<file path="src/rtl/dmem_arbiter_if.sv">
// Bundle of CPU load/store, debug hold/readback and data-memory signals around dmem_arbiter.
// slave is the arbiter's view; master is the view of the core, board port and memory around it.
interface dmem_arbiter_if #(
  parameter int ADDR_W = 14,
  parameter int DATA_W = 32
);
  logic              cpu_req;
  logic              cpu_we;
  logic [ADDR_W-1:0] cpu_addr;
  logic [DATA_W-1:0] cpu_wdata;
  logic              cpu_ack;
  logic [DATA_W-1:0] cpu_rdata;
  logic              cpu_stall;

  logic                hld;
  logic [ADDR_W-1:0]   addr;
  logic                sel;
  logic [DATA_W/2-1:0] out;
  logic                out_valid;

  logic              mem_en;
  logic              mem_we;
  logic [ADDR_W-1:0] mem_addr;
  logic [DATA_W-1:0] mem_wdata;
  logic [DATA_W-1:0] mem_rdata;

  modport slave (
    input  cpu_req, cpu_we, cpu_addr, cpu_wdata, hld, addr, sel, mem_rdata,
    output cpu_ack, cpu_rdata, cpu_stall, out, out_valid,
           mem_en, mem_we, mem_addr, mem_wdata
  );

  modport master (
    output cpu_req, cpu_we, cpu_addr, cpu_wdata, hld, addr, sel, mem_rdata,
    input  cpu_ack, cpu_rdata, cpu_stall, out, out_valid,
           mem_en, mem_we, mem_addr, mem_wdata
  );
endinterface

</file>
<file path="src/rtl/dmem_arbiter.sv">
// Shares the single-port data memory between the CPU load/store unit and the debug hold/readback port.
// Optional macro DMEM_ARB_ADDR_TRACK_EN: re-read the memory when the debug address changes during a hold.
module dmem_arbiter #(
  parameter int ADDR_W = 14,
  parameter int DATA_W = 32,
  parameter int RD_LAT = 1
) (
  input  logic          clk,
  input  logic          rst,
  dmem_arbiter_if.slave bus
);

  localparam int         HALF_W = DATA_W / 2;
  localparam logic [1:0] LAT    = 2'(RD_LAT);

  typedef enum logic [1:0] {
    IDLE     = 2'd0,
    CPU_ACC  = 2'd1,
    DBG_ACC  = 2'd2,
    DBG_HOLD = 2'd3
  } state_t;

  state_t            state;
  logic [1:0]        lat_cnt;
  logic              acc_we;
  logic [ADDR_W-1:0] dbg_addr;
  logic [DATA_W-1:0] dbg_word;

  function automatic logic [HALF_W-1:0] half_sel(input logic [DATA_W-1:0] word, input logic hi);
    return hi ? word[DATA_W-1:HALF_W] : word[HALF_W-1:0];
  endfunction

  // Arbitration FSM; every memory-side and client-side output is a register.
  always_ff @(posedge clk) begin
    if (rst) begin
      state         <= IDLE;
      lat_cnt       <= 2'd0;
      acc_we        <= 1'b0;
      dbg_addr      <= '0;
      dbg_word      <= '0;
      bus.cpu_ack   <= 1'b0;
      bus.cpu_rdata <= '0;
      bus.cpu_stall <= 1'b0;
      bus.out       <= '0;
      bus.out_valid <= 1'b0;
      bus.mem_en    <= 1'b0;
      bus.mem_we    <= 1'b0;
      bus.mem_addr  <= '0;
      bus.mem_wdata <= '0;
    end else begin
      bus.mem_en  <= 1'b0;
      bus.cpu_ack <= 1'b0;
      case (state)
        IDLE: begin
          // Debug wins a tie; the CPU request simply stays pending.
          if (bus.hld) begin
            state         <= DBG_ACC;
            bus.cpu_stall <= 1'b1;
            bus.mem_en    <= 1'b1;
            bus.mem_we    <= 1'b0;
            bus.mem_addr  <= bus.addr;
            dbg_addr      <= bus.addr;
            lat_cnt       <= 2'd0;
          end else if (bus.cpu_req) begin
            state         <= CPU_ACC;
            bus.mem_en    <= 1'b1;
            bus.mem_we    <= bus.cpu_we;
            bus.mem_addr  <= bus.cpu_addr;
            bus.mem_wdata <= bus.cpu_wdata;
            acc_we        <= bus.cpu_we;
            lat_cnt       <= 2'd0;
          end
        end
        CPU_ACC: begin
          if (acc_we || (lat_cnt == LAT)) begin
            bus.cpu_ack <= 1'b1;
            if (!acc_we) begin
              bus.cpu_rdata <= bus.mem_rdata;
            end
            state <= IDLE;
          end else begin
            lat_cnt <= lat_cnt + 2'd1;
          end
        end
        DBG_ACC: begin
          if (lat_cnt == LAT) begin
            if (bus.hld) begin
              dbg_word      <= bus.mem_rdata;
              bus.out       <= half_sel(bus.mem_rdata, bus.sel);
              bus.out_valid <= 1'b1;
              state         <= DBG_HOLD;
            end else begin
              bus.cpu_stall <= 1'b0;
              state         <= IDLE;
            end
          end else begin
            lat_cnt <= lat_cnt + 2'd1;
          end
        end
        DBG_HOLD: begin
          if (!bus.hld) begin
            bus.cpu_stall <= 1'b0;
            bus.out_valid <= 1'b0;
            state         <= IDLE;
          end
`ifdef DMEM_ARB_ADDR_TRACK_EN
          else if (bus.addr != dbg_addr) begin
            bus.out_valid <= 1'b0;
            bus.mem_en    <= 1'b1;
            bus.mem_we    <= 1'b0;
            bus.mem_addr  <= bus.addr;
            dbg_addr      <= bus.addr;
            lat_cnt       <= 2'd0;
            state         <= DBG_ACC;
          end
`endif
          else begin
            // Halfword select is served from the stored word, no memory traffic.
            bus.out <= half_sel(dbg_word, bus.sel);
          end
        end
        default: begin
          state <= IDLE;
        end
      endcase
    end
  end

endmodule

</file>
<file path="src/flat_wrapper.sv">
// flat-port wrapper written by rule: the top's interface ports become plain ports
module dmem_arbiter_flat 
#(
  parameter int ADDR_W = 14,
  parameter int DATA_W = 32,
  parameter int RD_LAT = 1
)
  (clk, rst, bus_cpu_req, bus_cpu_we, bus_cpu_addr, bus_cpu_wdata, bus_hld, bus_addr, bus_sel, bus_mem_rdata, bus_cpu_ack, bus_cpu_rdata, bus_cpu_stall, bus_out, bus_out_valid, bus_mem_en, bus_mem_we, bus_mem_addr, bus_mem_wdata);
  dmem_arbiter_if #(.ADDR_W(ADDR_W), .DATA_W(DATA_W)) bus_i ();
  input  logic clk;
  input  logic rst;
  input wire logic [$bits(bus_i.cpu_req)-1:0] bus_cpu_req;
  input wire logic [$bits(bus_i.cpu_we)-1:0] bus_cpu_we;
  input wire logic [$bits(bus_i.cpu_addr)-1:0] bus_cpu_addr;
  input wire logic [$bits(bus_i.cpu_wdata)-1:0] bus_cpu_wdata;
  input wire logic [$bits(bus_i.hld)-1:0] bus_hld;
  input wire logic [$bits(bus_i.addr)-1:0] bus_addr;
  input wire logic [$bits(bus_i.sel)-1:0] bus_sel;
  input wire logic [$bits(bus_i.mem_rdata)-1:0] bus_mem_rdata;
  output wire logic [$bits(bus_i.cpu_ack)-1:0] bus_cpu_ack;
  output wire logic [$bits(bus_i.cpu_rdata)-1:0] bus_cpu_rdata;
  output wire logic [$bits(bus_i.cpu_stall)-1:0] bus_cpu_stall;
  output wire logic [$bits(bus_i.out)-1:0] bus_out;
  output wire logic [$bits(bus_i.out_valid)-1:0] bus_out_valid;
  output wire logic [$bits(bus_i.mem_en)-1:0] bus_mem_en;
  output wire logic [$bits(bus_i.mem_we)-1:0] bus_mem_we;
  output wire logic [$bits(bus_i.mem_addr)-1:0] bus_mem_addr;
  output wire logic [$bits(bus_i.mem_wdata)-1:0] bus_mem_wdata;
  assign bus_i.cpu_req = bus_cpu_req;
  assign bus_i.cpu_we = bus_cpu_we;
  assign bus_i.cpu_addr = bus_cpu_addr;
  assign bus_i.cpu_wdata = bus_cpu_wdata;
  assign bus_i.hld = bus_hld;
  assign bus_i.addr = bus_addr;
  assign bus_i.sel = bus_sel;
  assign bus_i.mem_rdata = bus_mem_rdata;
  assign bus_cpu_ack = bus_i.cpu_ack;
  assign bus_cpu_rdata = bus_i.cpu_rdata;
  assign bus_cpu_stall = bus_i.cpu_stall;
  assign bus_out = bus_i.out;
  assign bus_out_valid = bus_i.out_valid;
  assign bus_mem_en = bus_i.mem_en;
  assign bus_mem_we = bus_i.mem_we;
  assign bus_mem_addr = bus_i.mem_addr;
  assign bus_mem_wdata = bus_i.mem_wdata;
  dmem_arbiter #(.ADDR_W(ADDR_W), .DATA_W(DATA_W), .RD_LAT(RD_LAT)) u_core (.clk(clk), .rst(rst), .bus(bus_i));
endmodule
</file>
<file path="config.mk">
export PLATFORM = asap7
export DESIGN_NAME = dmem_arbiter_flat
export DESIGN_NICKNAME = d
export VERILOG_FILES = /design/src/rtl/dmem_arbiter_if.sv /design/src/rtl/dmem_arbiter.sv /design/src/flat_wrapper.sv
export SDC_FILE = /design/constraint.sdc
export NUM_CORES = 1
export LEC_CHECK = 0
export BUFFER_PORTS_ARGS = -buffer_cell BUFx2_ASAP7_75t_R
export CAP_MARGIN = 10
export CORE_ASPECT_RATIO = 0.8
export CORE_UTILIZATION = 35
export CORNER = TC
export CTS_BUF_LIST = BUFx8_ASAP7_75t_R
export DETAILED_ROUTE_END_ITERATION = 10
export MAX_ROUTING_LAYER = M5
export RECOVER_POWER = 50
export SLEW_MARGIN = 20
export SYNTH_ARGS = -nofsm -noshare
export SYNTH_HDL_FRONTEND = slang
export SYNTH_SLANG_ARGS = --single-unit
</file>
<file path="constraint.sdc">
# times in ps, capacitances in fF
create_clock -name clk -period 610 [get_ports clk]
set_clock_uncertainty 20 [all_clocks]
set_input_delay 30.5 -clock clk [delete_from_list [all_inputs] [get_ports clk]]
set_output_delay 30.5 -clock clk [all_outputs]
set_load 2 [all_outputs]
</file>
==> results of run 1 <==
cells by family (layout without fill, tap and decap cells):
group / Yosys count / after routing
AOI/OAI and AO/OA: 207 / 207
xor gates and xnor gates: 1 / 1
buffers and inverters: 176 / 499
DFF: 136 / 136
and+or+nand+nor: 185 / 185
layout by cell type, fill, tap and decap left out, types with 3 or more instances in the layout:
master,netlist,layout
BUFx2_ASAP7_75t_R,26,339
DFFHQNx1_ASAP7_75t_R,136,136
NAND2x1_ASAP7_75t_R,128,130
OA211x2_ASAP7_75t_R,127,127
INVx1_ASAP7_75t_R,122,123
AO21x1_ASAP7_75t_R,49,50
AND2x2_ASAP7_75t_R,37,37
BUFx8_ASAP7_75t_R,0,20
OAI22x1_ASAP7_75t_R,17,17
OA21x2_ASAP7_75t_R,8,8
NOR2x1_ASAP7_75t_R,6,6
INVx4_ASAP7_75t_R,1,4
INVx3_ASAP7_75t_R,0,4
BUFx3_ASAP7_75t_R,8,4
INVx5_ASAP7_75t_R,1,3
OR3x1_ASAP7_75t_R,3,3
AOI21x1_ASAP7_75t_R,3,3
OR2x2_ASAP7_75t_R,3,3
routing by layer:
layer	vias up	track usage [%]	part of all wire (%)
M1	2934	-	-
M3	349	14.4	44
M5	0	2.85	6.2
M7	-	-	0
M6	0	-	0
M2	3634	18.8	44
M4	149	2.42	5.6
area by class of cell:
cell class	count	area [um^2]	share of cell area [%]
clock inverter	12	0.919	0.783
inverter	124	5.53	4.71
sequential	136	39.7	33.8
tap	106	3.09	2.63
timing repair buffer	343	25.1	21.4
clock buffer	20	3.50	2.98
multi-input combinational	393	39.6	33.7
power by group through the flow:
stage	Combinational, W	Sequential (W)	Clock, W
3_5_place_dp	0.000115	0.000309	0
5_1_grt	0.000137	0.000301	0.000237
3_3_place_gp	0.000114	0.000309	0
6_report	0.000130	0.000300	0.000224
4_1_cts	0.000130	0.000300	0.000228
2_1_floorplan	0.0000882	0.000307	0
worst register-to-register path, stage by stage, from the launching register on:
cell and delay [ps]:
DFFHQNx1_ASAP7_75t_R 92, INVx5_ASAP7_75t_R 25, NAND2x1_ASAP7_75t_R 17, OR3x1_ASAP7_75t_R 33, BUFx3_ASAP7_75t_R 63, NAND2x1_ASAP7_75t_R 60
OA211x2_ASAP7_75t_R 32
repair_timing:
| action | in CTS | in global routing |
|---|---|---|
| hold endpoints to repair | 117 | 14 |
| resized for setup | 0 | 0 |
| hold buffers | 132 | 10 |
| setup endpoints to repair | 0 | 0 |
metrics by stage:
stage / area [um^2] / power, W / util, % / std cells / setup slack (ps)
2_1_floorplan: 90.9 / 0.000395 / - / 705 / 342
3_3_place_gp: 103 / 0.000424 / 39.9 / 960 / 233
3_5_place_dp: 103 / 0.000424 / 39.9 / 960 / 227
4_1_cts: 117 / 0.000657 / 45.4 / 1124 / 262
5_1_grt: 117 / 0.000674 / 45.6 / 1134 / 240
6_report: 117 / 0.000654 / 45.6 / 1134 / 250
sequential cells by signal (all words and copies together), names as in the netlist, 2 cells and up:
signal	count
u_core.bus.cpu_rdata	32
u_core.bus.out	16
u_core.lat_cnt	2
u_core.bus.mem_addr	14
u_core.dbg_word	32
u_core.bus.mem_wdata	32
u_core.state	2
final timing paths:
check | start | end | slack (ps) | depth (start not counted)
max reg2reg | u_core.state[1]$_SDFFE_PP0P_ | u_core.dbg_word[9]$_SDFFE_PP0P_ | 253 | 6
min reg2reg | u_core.bus.out[2]$_SDFFE_PP0P_ | u_core.bus.out[2]$_SDFFE_PP0P_ | 33 | 1
max | rst | u_core.bus.mem_addr[10]$_SDFFE_PP0P_ | 250 | 5
min | rst | u_core.state[1]$_SDFFE_PP0P_ | 1 | 4
==> impl_metrics.tcl, run 1 <==
set metrics [dict create \
    grt_start_max_net_pins 81 \
    worst_path_largest_cell_delay_ps 122 \
    grt_first_pass_wirelength_um 3290 \
    vdd_ir_drop_max_v 0.00178 \
    critical_path_class "primary input to register" \
    final_routed_wirelength_across_all_metal_layers_um 2100 \
    cts.sinks 136 \
    critPathBufInv 4 \
    grt_overflow 0 \
    post-synth-top-count-cell "DFFHQNx1_ASAP7_75t_R" \
    synth.lib_cells_used.distinct 27 \
    wl_m4_um 118 \
    floorplan.core_area_um2 257 \
    nets_in_the_synthesized_netlist 803 \
    timing.critical_path.required_ps 643 \
    setup_viol 0 \
    power_frac_clock_pct 34.2 \
    cts-buffers-inserted 17 \
    initial_utilization_pct 35.3 \
    cap_viol_max_count 0 \
    cpLargestDelayFamily "buffers and inverters" \
    ys_dominant_reg_cell "DFFHQNx1_ASAP7_75t_R" \
    wl_m3_um 923 \
    synth_top_cell_area_share_pct 43.6 \
    timing.hold.ws_ps 1.47 \
    crit_slowest_cell "BUFx2_ASAP7_75t_R" \
    final_hold_viol_count 0 \
    crit_path_cell_trace "BUFx2 > BUFx2 > INVx1 > BUFx2 > OA211x2" \
    clkLatencyLatePin_ps 63 \
    status "finished clean" \
    setup.worst_path.end_class "register" \
    critical_path_peak_fanout 80 \
    synthesized_area_um2 90.9 \
    cts_buffer_depth 2 \
    min_period_over_period_pct 58.9 \
    dr.first_iter.drc_count 176 \
    cp_common_cell "BUFx2_ASAP7_75t_R" \
    die_footprint_um2 328 \
    worstSetupStartpointType "primary input" \
    io_buffer_count 196 \
    die_h_um 16.4 \
    synth.top_cells.by_count "DFFHQNx1_ASAP7_75t_R (136), NAND2x1_ASAP7_75t_R (128), OA211x2_ASAP7_75t_R (127), INVx1_ASAP7_75t_R (122), AO21x1_ASAP7_75t_R (49)" \
    synth_seq_cells 136 \
    clock-root-buffer "BUFx8_ASAP7_75t_R" \
    worst_slew_pin_slew_ps 253 \
    route.detailed.wl_per_inst_um 1.85 \
    drc_errors 0 \
    synth_xor_area_share_pct 0.176 \
    switching_share_pct 27.1 \
    period_minus_slack_ps 360 \
    die_w_um 20.0 \
    groute.usage.overall_pct 10.2 \
    drt-pass1-iter-count 4 \
    synthAdderAreaFrac_pct 0 \
    rsz_0062_raised_after_global_routing "no" \
    ant_nets 0 \
    synthDominantAreaCellType "DFFHQNx1_ASAP7_75t_R" \
    arrival_ps 392 \
    tns_ps 0 \
    routedLengthm2_um 925 \
    netlist_instances 705 \
    share_of_synthesized_cell_area_in_and_or_nand_and_nor_gates_pct 18.0 \
    synthTopCellsByArea "DFFHQNx1_ASAP7_75t_R (44%), OA211x2_ASAP7_75t_R (16%), NAND2x1_ASAP7_75t_R (12%), INVx1_ASAP7_75t_R (5.9%), AO21x1_ASAP7_75t_R (4.7%)" \
    ys_async_rst_share_pct 0 \
    power.net_switching_w 0.000177 \
    power_density_mw_per_mm2 5570 \
    synthesis.area_per_instance_um2 0.129 \
    power.share.sequential_pct 45.9 \
    post_route_cells_drive_above_1_share_pct 53.9 \
    rows 53 \
    power_leakage_nw 107 \
    synth_comb_area_leader "compound AO/OA/AOI/OAI gates" \
    synth-warning-count 1 \
    flow.area_growth_from_synthesis_pct 29.1 \
    achievable-frequency_mhz 2780 \
    fillers 1374 \
    htree_num_levels 4 \
    antenna-diode-count 0 \
    detailedPlacementHpwl_um 1400 \
    num_vias 7066 \
    tritoncts "built" \
    nets 1113 \
    place_congestion 0.578 \
    synth.yosys.seq_area_share_pct 43.6 \
    num_io_pins 197 \
    clk_pin_slew_ps 16 \
    routed_via_density 6.23 \
    hp-class "primary input to register" \
    timing.slew.headroom_pct 21.0 \
    first_global_vias 6799 \
    number_of_slew_limit_violations_in_the_final_report 0 \
    p_comb_share_pct 19.8 \
    number_of_post_cts_setup_repair_buffers 0 \
    synth_compound_area_share_pct 25.4 \
    power_report.internal_total_w 0.000477 \
]
(Power assumes the default switching activity.)
==> run 2, diff against run 1 <==
--- a/config.mk
+++ b/config.mk
@@ -5,6 +5,7 @@
 export SDC_FILE = /design/constraint.sdc
 export NUM_CORES = 1
 export LEC_CHECK = 0
+export ABC_AREA = 1
 export BUFFER_PORTS_ARGS = -buffer_cell BUFx2_ASAP7_75t_R
 export CAP_MARGIN = 10
 export CORE_ASPECT_RATIO = 0.8
==> constraint.sdc (replaced) <==
# times in ps, capacitances in fF
create_clock -name clk -period 345 [get_ports clk]
set_clock_uncertainty 20 [all_clocks]
set_input_delay 17.25 -clock clk [delete_from_list [all_inputs] [get_ports clk]]
set_output_delay 17.25 -clock clk [all_outputs]
set_load 2 [all_outputs]
==> run 2 against run 1 <==
Total power increased by 98%. Sequential power increased by 85%. Core utilization rose by 2.6 points. Final cell count increased by 14%. Synthesized cell count rose by 6.5%. Critical path type is now register to register. Largest power group unchanged. Highest routed layer unchanged.
==> impl_metrics.tcl, run 2 <==
set metrics [dict create \
    synth_comb_area_leader "compound AO/OA/AOI/OAI gates" \
    worst_path_largest_cell_delay_ps 84 \
    drc_errors 0 \
    worst_slew_pin_slew_ps 179 \
    ys_async_rst_share_pct 0 \
    cts_resized 0 \
    setup.worst_path.end_class "register" \
    detailedPlacementHpwl_um 1570 \
    post-synth-top-count-cell "DFFHQNx1_ASAP7_75t_R" \
    antenna-diode-count 0 \
    rsz_0062_raised_after_global_routing "no" \
    setup_viol 0 \
    flow.area_growth_from_synthesis_pct 35.8 \
    synth_seq_cells 136 \
    power_leakage_nw 119 \
    largest_registers "u_core.bus.cpu_rdata x32, u_core.bus.mem_wdata x32, u_core.dbg_word x32" \
    rows 56 \
    synth_top_cell_area_share_pct 38.8 \
    arrival_ps 369 \
    synth-warning-count 1 \
    synthAdderAreaFrac_pct 0 \
    number_of_slew_limit_violations_in_the_final_report 0 \
    groute.usage.overall_pct 10.7 \
    nets_in_the_synthesized_netlist 849 \
    cts.sinks 136 \
    ys_dominant_reg_cell "DFFHQNx1_ASAP7_75t_R" \
    synthTopCellsByArea "DFFHQNx1_ASAP7_75t_R (39%), AOI211x1_ASAP7_75t_R (16%), AOI21x1_ASAP7_75t_R (8.2%), OAI21x1_ASAP7_75t_R (6.0%), INVx1_ASAP7_75t_R (5.8%)" \
    initial_utilization_pct 35.5 \
    drt-pass1-iter-count 4 \
    cts_buffer_depth 2 \
    route.detailed.wl_per_inst_um 1.87 \
    synth_compound_area_share_pct 35.0 \
    critical_path_peak_fanout 65 \
    most_common_library_cell_in_the_layout_ignoring_fill_and_taps "BUFx2_ASAP7_75t_R" \
    grt_overflow 0 \
    synth.top_cells.by_count "DFFHQNx1_ASAP7_75t_R (136), INVx1_ASAP7_75t_R (135), AOI211x1_ASAP7_75t_R (95), AOI21x1_ASAP7_75t_R (72), OAI21x1_ASAP7_75t_R (53)" \
    num_io_pins 197 \
    tns_ps 0 \
    wl_m4_um 166 \
    routedLengthm2_um 1030 \
    synth.lib_cells_used.distinct 27 \
    cp_common_cell "BUFx2_ASAP7_75t_R" \
    multi_input_comb_area_um2 50.2 \
    post_route_cells_drive_above_1_share_pct 48.2 \
    fillers 1460 \
    htree_num_levels 4 \
    die_h_um 17.3 \
    dr.first_iter.drc_count 131 \
    critical_path_class "register to register" \
    grt_first_pass_wirelength_um 3900 \
    synthesized_area_um2 102 \
    num_vias 7978 \
    layout.area.seq_um2 39.7 \
    place_congestion 0.558 \
    clk_pin_slew_ps 18 \
    min_period_over_period_pct 97.8 \
    crit_slowest_cell "DFFHQNx1_ASAP7_75t_R" \
    cts-buffers-inserted 17 \
    synth_xor_area_share_pct 0 \
    clock-root-buffer "BUFx8_ASAP7_75t_R" \
    die_footprint_um2 365 \
    synth.yosys.seq_area_share_pct 38.8 \
    ant_nets 0 \
    timing.slew.headroom_pct 44.1 \
    nets 1266 \
    period_minus_slack_ps 337 \
    netlist_instances 751 \
    worstSetupStartpointType "register" \
    share_of_synthesized_cell_area_in_and_or_nand_and_nor_gates_pct 14.2 \
    floorplan.core_area_um2 288 \
    grt_start_max_net_pins 101 \
    first_global_vias 7916 \
    hp-class "primary input to register" \
    power_density_mw_per_mm2 9320 \
    final_hold_viol_count 0 \
    pre_cts_slack_ps 42.9 \
    die_w_um 21.1 \
    layout.cells.most_common_list "BUFx2_ASAP7_75t_R (436), INVx1_ASAP7_75t_R (137), DFFHQNx1_ASAP7_75t_R (136), AOI211x1_ASAP7_75t_R (95), AOI21x1_ASAP7_75t_R (72)" \
    synthDominantAreaCellType "DFFHQNx1_ASAP7_75t_R" \
    achievable-frequency_mhz 2960 \
    clkLatencyLatePin_ps 64 \
    io_buffer_count 196 \
    cap_viol_max_count 0 \
    tritoncts "built" \
    crit_path_cell_trace "AND3x1 > NAND2x1 > BUFx10 > OAI21x1 > BUFx2 > AOI21x1 > BUFx2" \
    status "finished clean" \
    synthesis.area_per_instance_um2 0.136 \
    routed_via_density 6.17 \
    final_critical_path_setup_slack_ps 7.57 \
    vdd_ir_drop_max_v 0.00313 \
    timing.critical_path.required_ps 376 \
    wl_m3_um 1120 \
    final_routed_wirelength_across_all_metal_layers_um 2420 \
]
==> run 2: worst paths after layout <==
kind                                           end  cells after the start                             startpoint  slack [ps]
max          u_core.bus.mem_wdata[18]$_SDFFE_PP0P_                      7           u_core.state[0]$_SDFFE_PP0P_           8
min           u_core.bus.cpu_rdata[0]$_SDFFE_PP0P_                      5                       bus_mem_rdata[0]           3
max reg2reg  u_core.bus.mem_wdata[18]$_SDFFE_PP0P_                      7           u_core.state[0]$_SDFFE_PP0P_           8
min reg2reg  u_core.bus.mem_wdata[19]$_SDFFE_PP0P_                      1  u_core.bus.mem_wdata[19]$_SDFFE_PP0P_          33
==> run 2: logic make-up (layout without fill, tap and decap cells) <==
logic type	Yosys count	count (layout)
and+or+nand+nor	144	144
DFF	136	136
buffers and inverters	202	632
AOI/OAI and AO/OA	269	269
==> run 2: per-layer routing <==
metal	vias up	global-route usage (%)	share of wire (%)
M1	3304	-	-
M2	4185	19.2	43
M3	361	15.7	46
M4	128	2.86	6.9
M5	0	2.48	4.0
M6	0	-	0
M7	-	-	0
==> run 2: area by class of cell <==
| class | instances | area share, % |
|---|---|---|
| multi-input combinational | 413 | 36.2 |
| sequential | 136 | 28.5 |
| timing repair buffer | 458 | 25.2 |
| inverter | 142 | 4.55 |
| tap | 112 | 2.35 |
| clock buffer | 18 | 2.27 |
| clock inverter | 14 | 0.892 |
==> run 2: power breakdown <==
| group | switching, W | total, W | internal (W) |
|---|---|---|---|
| Clock | 0.000203 | 0.000400 | 0.000197 |
| Sequential | 0.0000265 | 0.000555 | 0.000528 |
| Combinational | 0.000184 | 0.000340 | 0.000156 |
==> run 2: repair_timing <==
action                     in CTS  in global routing
hold buffers                  213                 28
hold endpoints to repair      129                 13
setup endpoints to repair       0                  0
setup buffers                   0                  0
==> run 2: worst max-delay path, delay by kind of cell (launching register included) <==
kind / cells / cell delay (ps)
buffers and inverters: 3 / 83
flip-flops: 1 / 84
AND/OR/NAND/NOR: 2 / 62
AO/OA/AOI/OAI: 2 / 33
==> run 2: per-stage QoR <==
| stage | instance area [um^2] | instances | power, W | hold slack, ps | utilization (%) |
|---|---|---|---|---|---|
| floorplan | 102 | 751 | 0.000793 | 4.24 | - |
| global placement | 116 | 1018 | 0.000860 | 22.3 | 40.3 |
| detailed placement | 116 | 1018 | 0.000860 | 22.8 | 40.3 |
| CTS | 136 | 1263 | 0.00130 | -27.4 | 47.2 |
| global route | 139 | 1293 | 0.00134 | 0.142 | 48.2 |
| finish | 139 | 1293 | 0.00129 | 2.85 | 48.2 |
==> run 3, diff against run 2 <==
--- a/config.mk
+++ b/config.mk
@@ -13,6 +13,7 @@
 export CORNER = TC
 export CTS_BUF_LIST = BUFx8_ASAP7_75t_R
 export DETAILED_ROUTE_END_ITERATION = 10
+export GPL_TIMING_DRIVEN = 0
 export MAX_ROUTING_LAYER = M5
 export RECOVER_POWER = 50
 export SLEW_MARGIN = 20
==> run 3 against run 2 <==
Core utilization is 0.73 points higher. Die area stayed put. Largest cell class unchanged. Flip-flop and latch count stayed put. Final area is 1.5% higher. Critical endpoint is now u_core.dbg_word[29]$_SDFFE_PP0P_. Final cell count is 2.1% higher. Hold slack worse by 0.74 ps. Sequential power is 0.7% lower. Register-to-register slack better by 40 ps. First-iteration DRC count is 18% lower. Combinational power is 4% higher. Critical path type unchanged. Global-route usage is 0.90 points higher. Clock power is 5.5% higher.
==> impl_metrics.tcl, run 3 (same netlist as run 2, synthesis figures left out) <==
set metrics [dict create \
    achievable-frequency_mhz 3360 \
    clk_pin_slew_ps 16 \
    power.share.sequential_pct 41.5 \
    dr.first_iter.drc_count 107 \
    min_period_over_period_pct 86.2 \
    die_w_um 21.1 \
    groute.usage.overall_pct 11.6 \
    r2r.worst_path.cells 7 \
    arrival_ps 323 \
    clock-root-buffer "BUFx8_ASAP7_75t_R" \
    final_routed_wirelength_across_all_metal_layers_um 2650 \
    hp-class "primary input to register" \
    layout.cells.most_common_list "BUFx2_ASAP7_75t_R (462), INVx1_ASAP7_75t_R (139), DFFHQNx1_ASAP7_75t_R (136), AOI211x1_ASAP7_75t_R (95), AOI21x1_ASAP7_75t_R (72)" \
    final-instance-count-excl-fill 1320 \
    switching_share_pct 31.0 \
    antenna-diode-count 0 \
    timing.rr.end "u_core.dbg_word[29]$_SDFFE_PP0P_" \
    post_route_cells_drive_above_1_share_pct 49.2 \
    power_report.internal_total_w 0.000917 \
    number_of_slew_limit_violations_in_the_final_report 0 \
    first_global_vias 8126 \
    power_leakage_nw 123 \
    most_common_library_cell_in_the_layout_ignoring_fill_and_taps "BUFx2_ASAP7_75t_R" \
    grt_start_max_net_pins 17 \
    design_area_um2 141 \
    worst_r2r_startpoint "u_core.state[0]$_SDFFE_PP0P_" \
    num_vias 8288 \
    cts_resized 0 \
    setup_viol 0 \
    timing.critical_path.required_ps 370 \
    place_congestion 0.626 \
    grt_first_pass_wirelength_um 4130 \
    timing.slew.headroom_pct 72.4 \
    ant_nets 0 \
    floorplan.core_area_um2 288 \
    cap_viol_max_count 0 \
    routed_via_density 6.28 \
    htree_num_levels 4 \
    die_h_um 17.3 \
    power_frac_clock_pct 31.8 \
    vdd_ir_drop_max_v 0.00304 \
    drc_errors 0 \
    flow.area_growth_from_synthesis_pct 37.8 \
    placedCellCount 1058 \
    routedLengthm2_um 1180 \
    critical_path_class "register to register" \
    fillers 1491 \
    wl_m3_um 1170 \
    power_density_mw_per_mm2 9410 \
    number_of_post_cts_setup_repair_buffers 0 \
    clkLatencyLatePin_ps 64 \
    p_comb_share_pct 26.7 \
    nets 1293 \
    post_dp_cell_area_um2 120 \
    initial_utilization_pct 35.5 \
    largest_registers "u_core.bus.cpu_rdata x32, u_core.bus.mem_wdata x32, u_core.dbg_word x32" \
    grt_overflow 0 \
    io_buffer_count 195 \
    timing.reg2reg.setup_slack_ps 48 \
    timing.hold.ws_ps 2.11 \
    rsz_0062_raised_after_global_routing "no" \
    final_hold_viol_count 0 \
    worst_setup_path_startpoint "u_core.state[0]$_SDFFE_PP0P_" \
    setup.worst_path.end_class "register" \
    route.detailed.wl_per_inst_um 2.01 \
    rows 56 \
    worstSetupStartpointType "register" \
    tns_ps 0 \
    status "finished clean" \
    cts_hold_buffers 220 \
    power.net_switching_w 0.000411 \
    worstSetupEndpoint "u_core.dbg_word[29]$_SDFFE_PP0P_" \
    tritoncts "built" \
    cts_buffer_depth 2 \
    detailedPlacementHpwl_um 1890 \
    num_io_pins 197 \
    wl_m4_um 182 \
    critical_path_peak_fanout 10 \
    drt-pass1-iter-count 4 \
    cts.sinks 136 \
    die_footprint_um2 365 \
    worst_slew_pin_slew_ps 88.4 \
    cts-buffers-inserted 17 \
    period_minus_slack_ps 297 \
]
[run 3: cell count changes in the layout (fill, tap and decap cells not counted), moves of 2 or more]
cell / before / now
INVx1_ASAP7_75t_R: 137 / 139
BUFx24_ASAP7_75t_R: 2 / 0
BUFx6f_ASAP7_75t_R: 9 / 4
INVx3_ASAP7_75t_R: 4 / 7
BUFx12f_ASAP7_75t_R: 0 / 5
INVx2_ASAP7_75t_R: 6 / 1
BUFx8_ASAP7_75t_R: 18 / 22
BUFx2_ASAP7_75t_R: 436 / 462
INVx5_ASAP7_75t_R: 6 / 2
BUFx4f_ASAP7_75t_R: 0 / 3
[run 3: critical path, cell delays in order, from the launching register on]
cell,delay [ps]
DFFHQNx1_ASAP7_75t_R,50
BUFx2_ASAP7_75t_R,35
INVx1_ASAP7_75t_R,30
NOR2x1_ASAP7_75t_R,27
AND3x1_ASAP7_75t_R,29
INVx1_ASAP7_75t_R,23
BUFx3_ASAP7_75t_R,39
AOI211x1_ASAP7_75t_R,20
[run 3: power groups by stage]
stage	sequential, W	combinational, W	clock, W
after floorplan	0.000566	0.000227	0
after global placement	0.000568	0.000310	0
after detailed placement	0.000568	0.000310	0
after CTS	0.000552	0.000356	0.000427
after global routing	0.000553	0.000373	0.000442
final	0.000551	0.000354	0.000422
[run 3: area by class of cell]
class                           instances  area, um^2  share of cell area (%)
Multi-Input combinational cell        413        50.2                    35.6
Sequential cell                       136        39.7                    28.1
Timing Repair Buffer                  425        31.0                    22.0
Inverter                              142        6.31                    4.48
Buffer                                 60        5.92                    4.20
Clock buffer                           22        3.85                    2.73
Tap cell                              112        3.27                    2.32
Clock inverter                         10       0.831                   0.589
[run 3: metal layers]
layer	global-route usage [%]	part of all wire, %	vias up
M4	2.70	6.9	137
M6	-	0	0
M3	16.1	44	389
M1	-	-	3358
M5	3.40	4.7	0
M2	21.7	44	4404
M7	-	0	-
[run 3: worst min path at each step]
stage	from	endpoint	slack, ps	cells past startpoint
after global routing	bus_cpu_wdata[25]	u_core.bus.mem_wdata[25]$_SDFFE_PP0P_	0.5	6
after floorplan	bus_cpu_wdata[0]	u_core.bus.mem_wdata[0]$_SDFFE_PP0P_	4	2
after detailed placement	bus_cpu_wdata[6]	u_core.bus.mem_wdata[6]$_SDFFE_PP0P_	23	3
final	bus_mem_rdata[12]	u_core.bus.out[12]$_SDFFE_PP0P_	2	6
after CTS	bus_cpu_addr[5]	u_core.bus.mem_addr[5]$_SDFFE_PP0P_	-26	3
after global placement	bus_cpu_wdata[2]	u_core.bus.mem_wdata[2]$_SDFFE_PP0P_	23	3
[run 3: stage by stage]
stage	setup WS (ps)	total power (W)	utilization (%)
finish	47.6	0.00133	48.9
global route	36.0	0.00137	48.9
CTS	66.2	0.00133	48.8
detailed placement	71.1	0.000878	41.6
global placement	70.8	0.000878	41.6
floorplan	88.3	0.000793	-
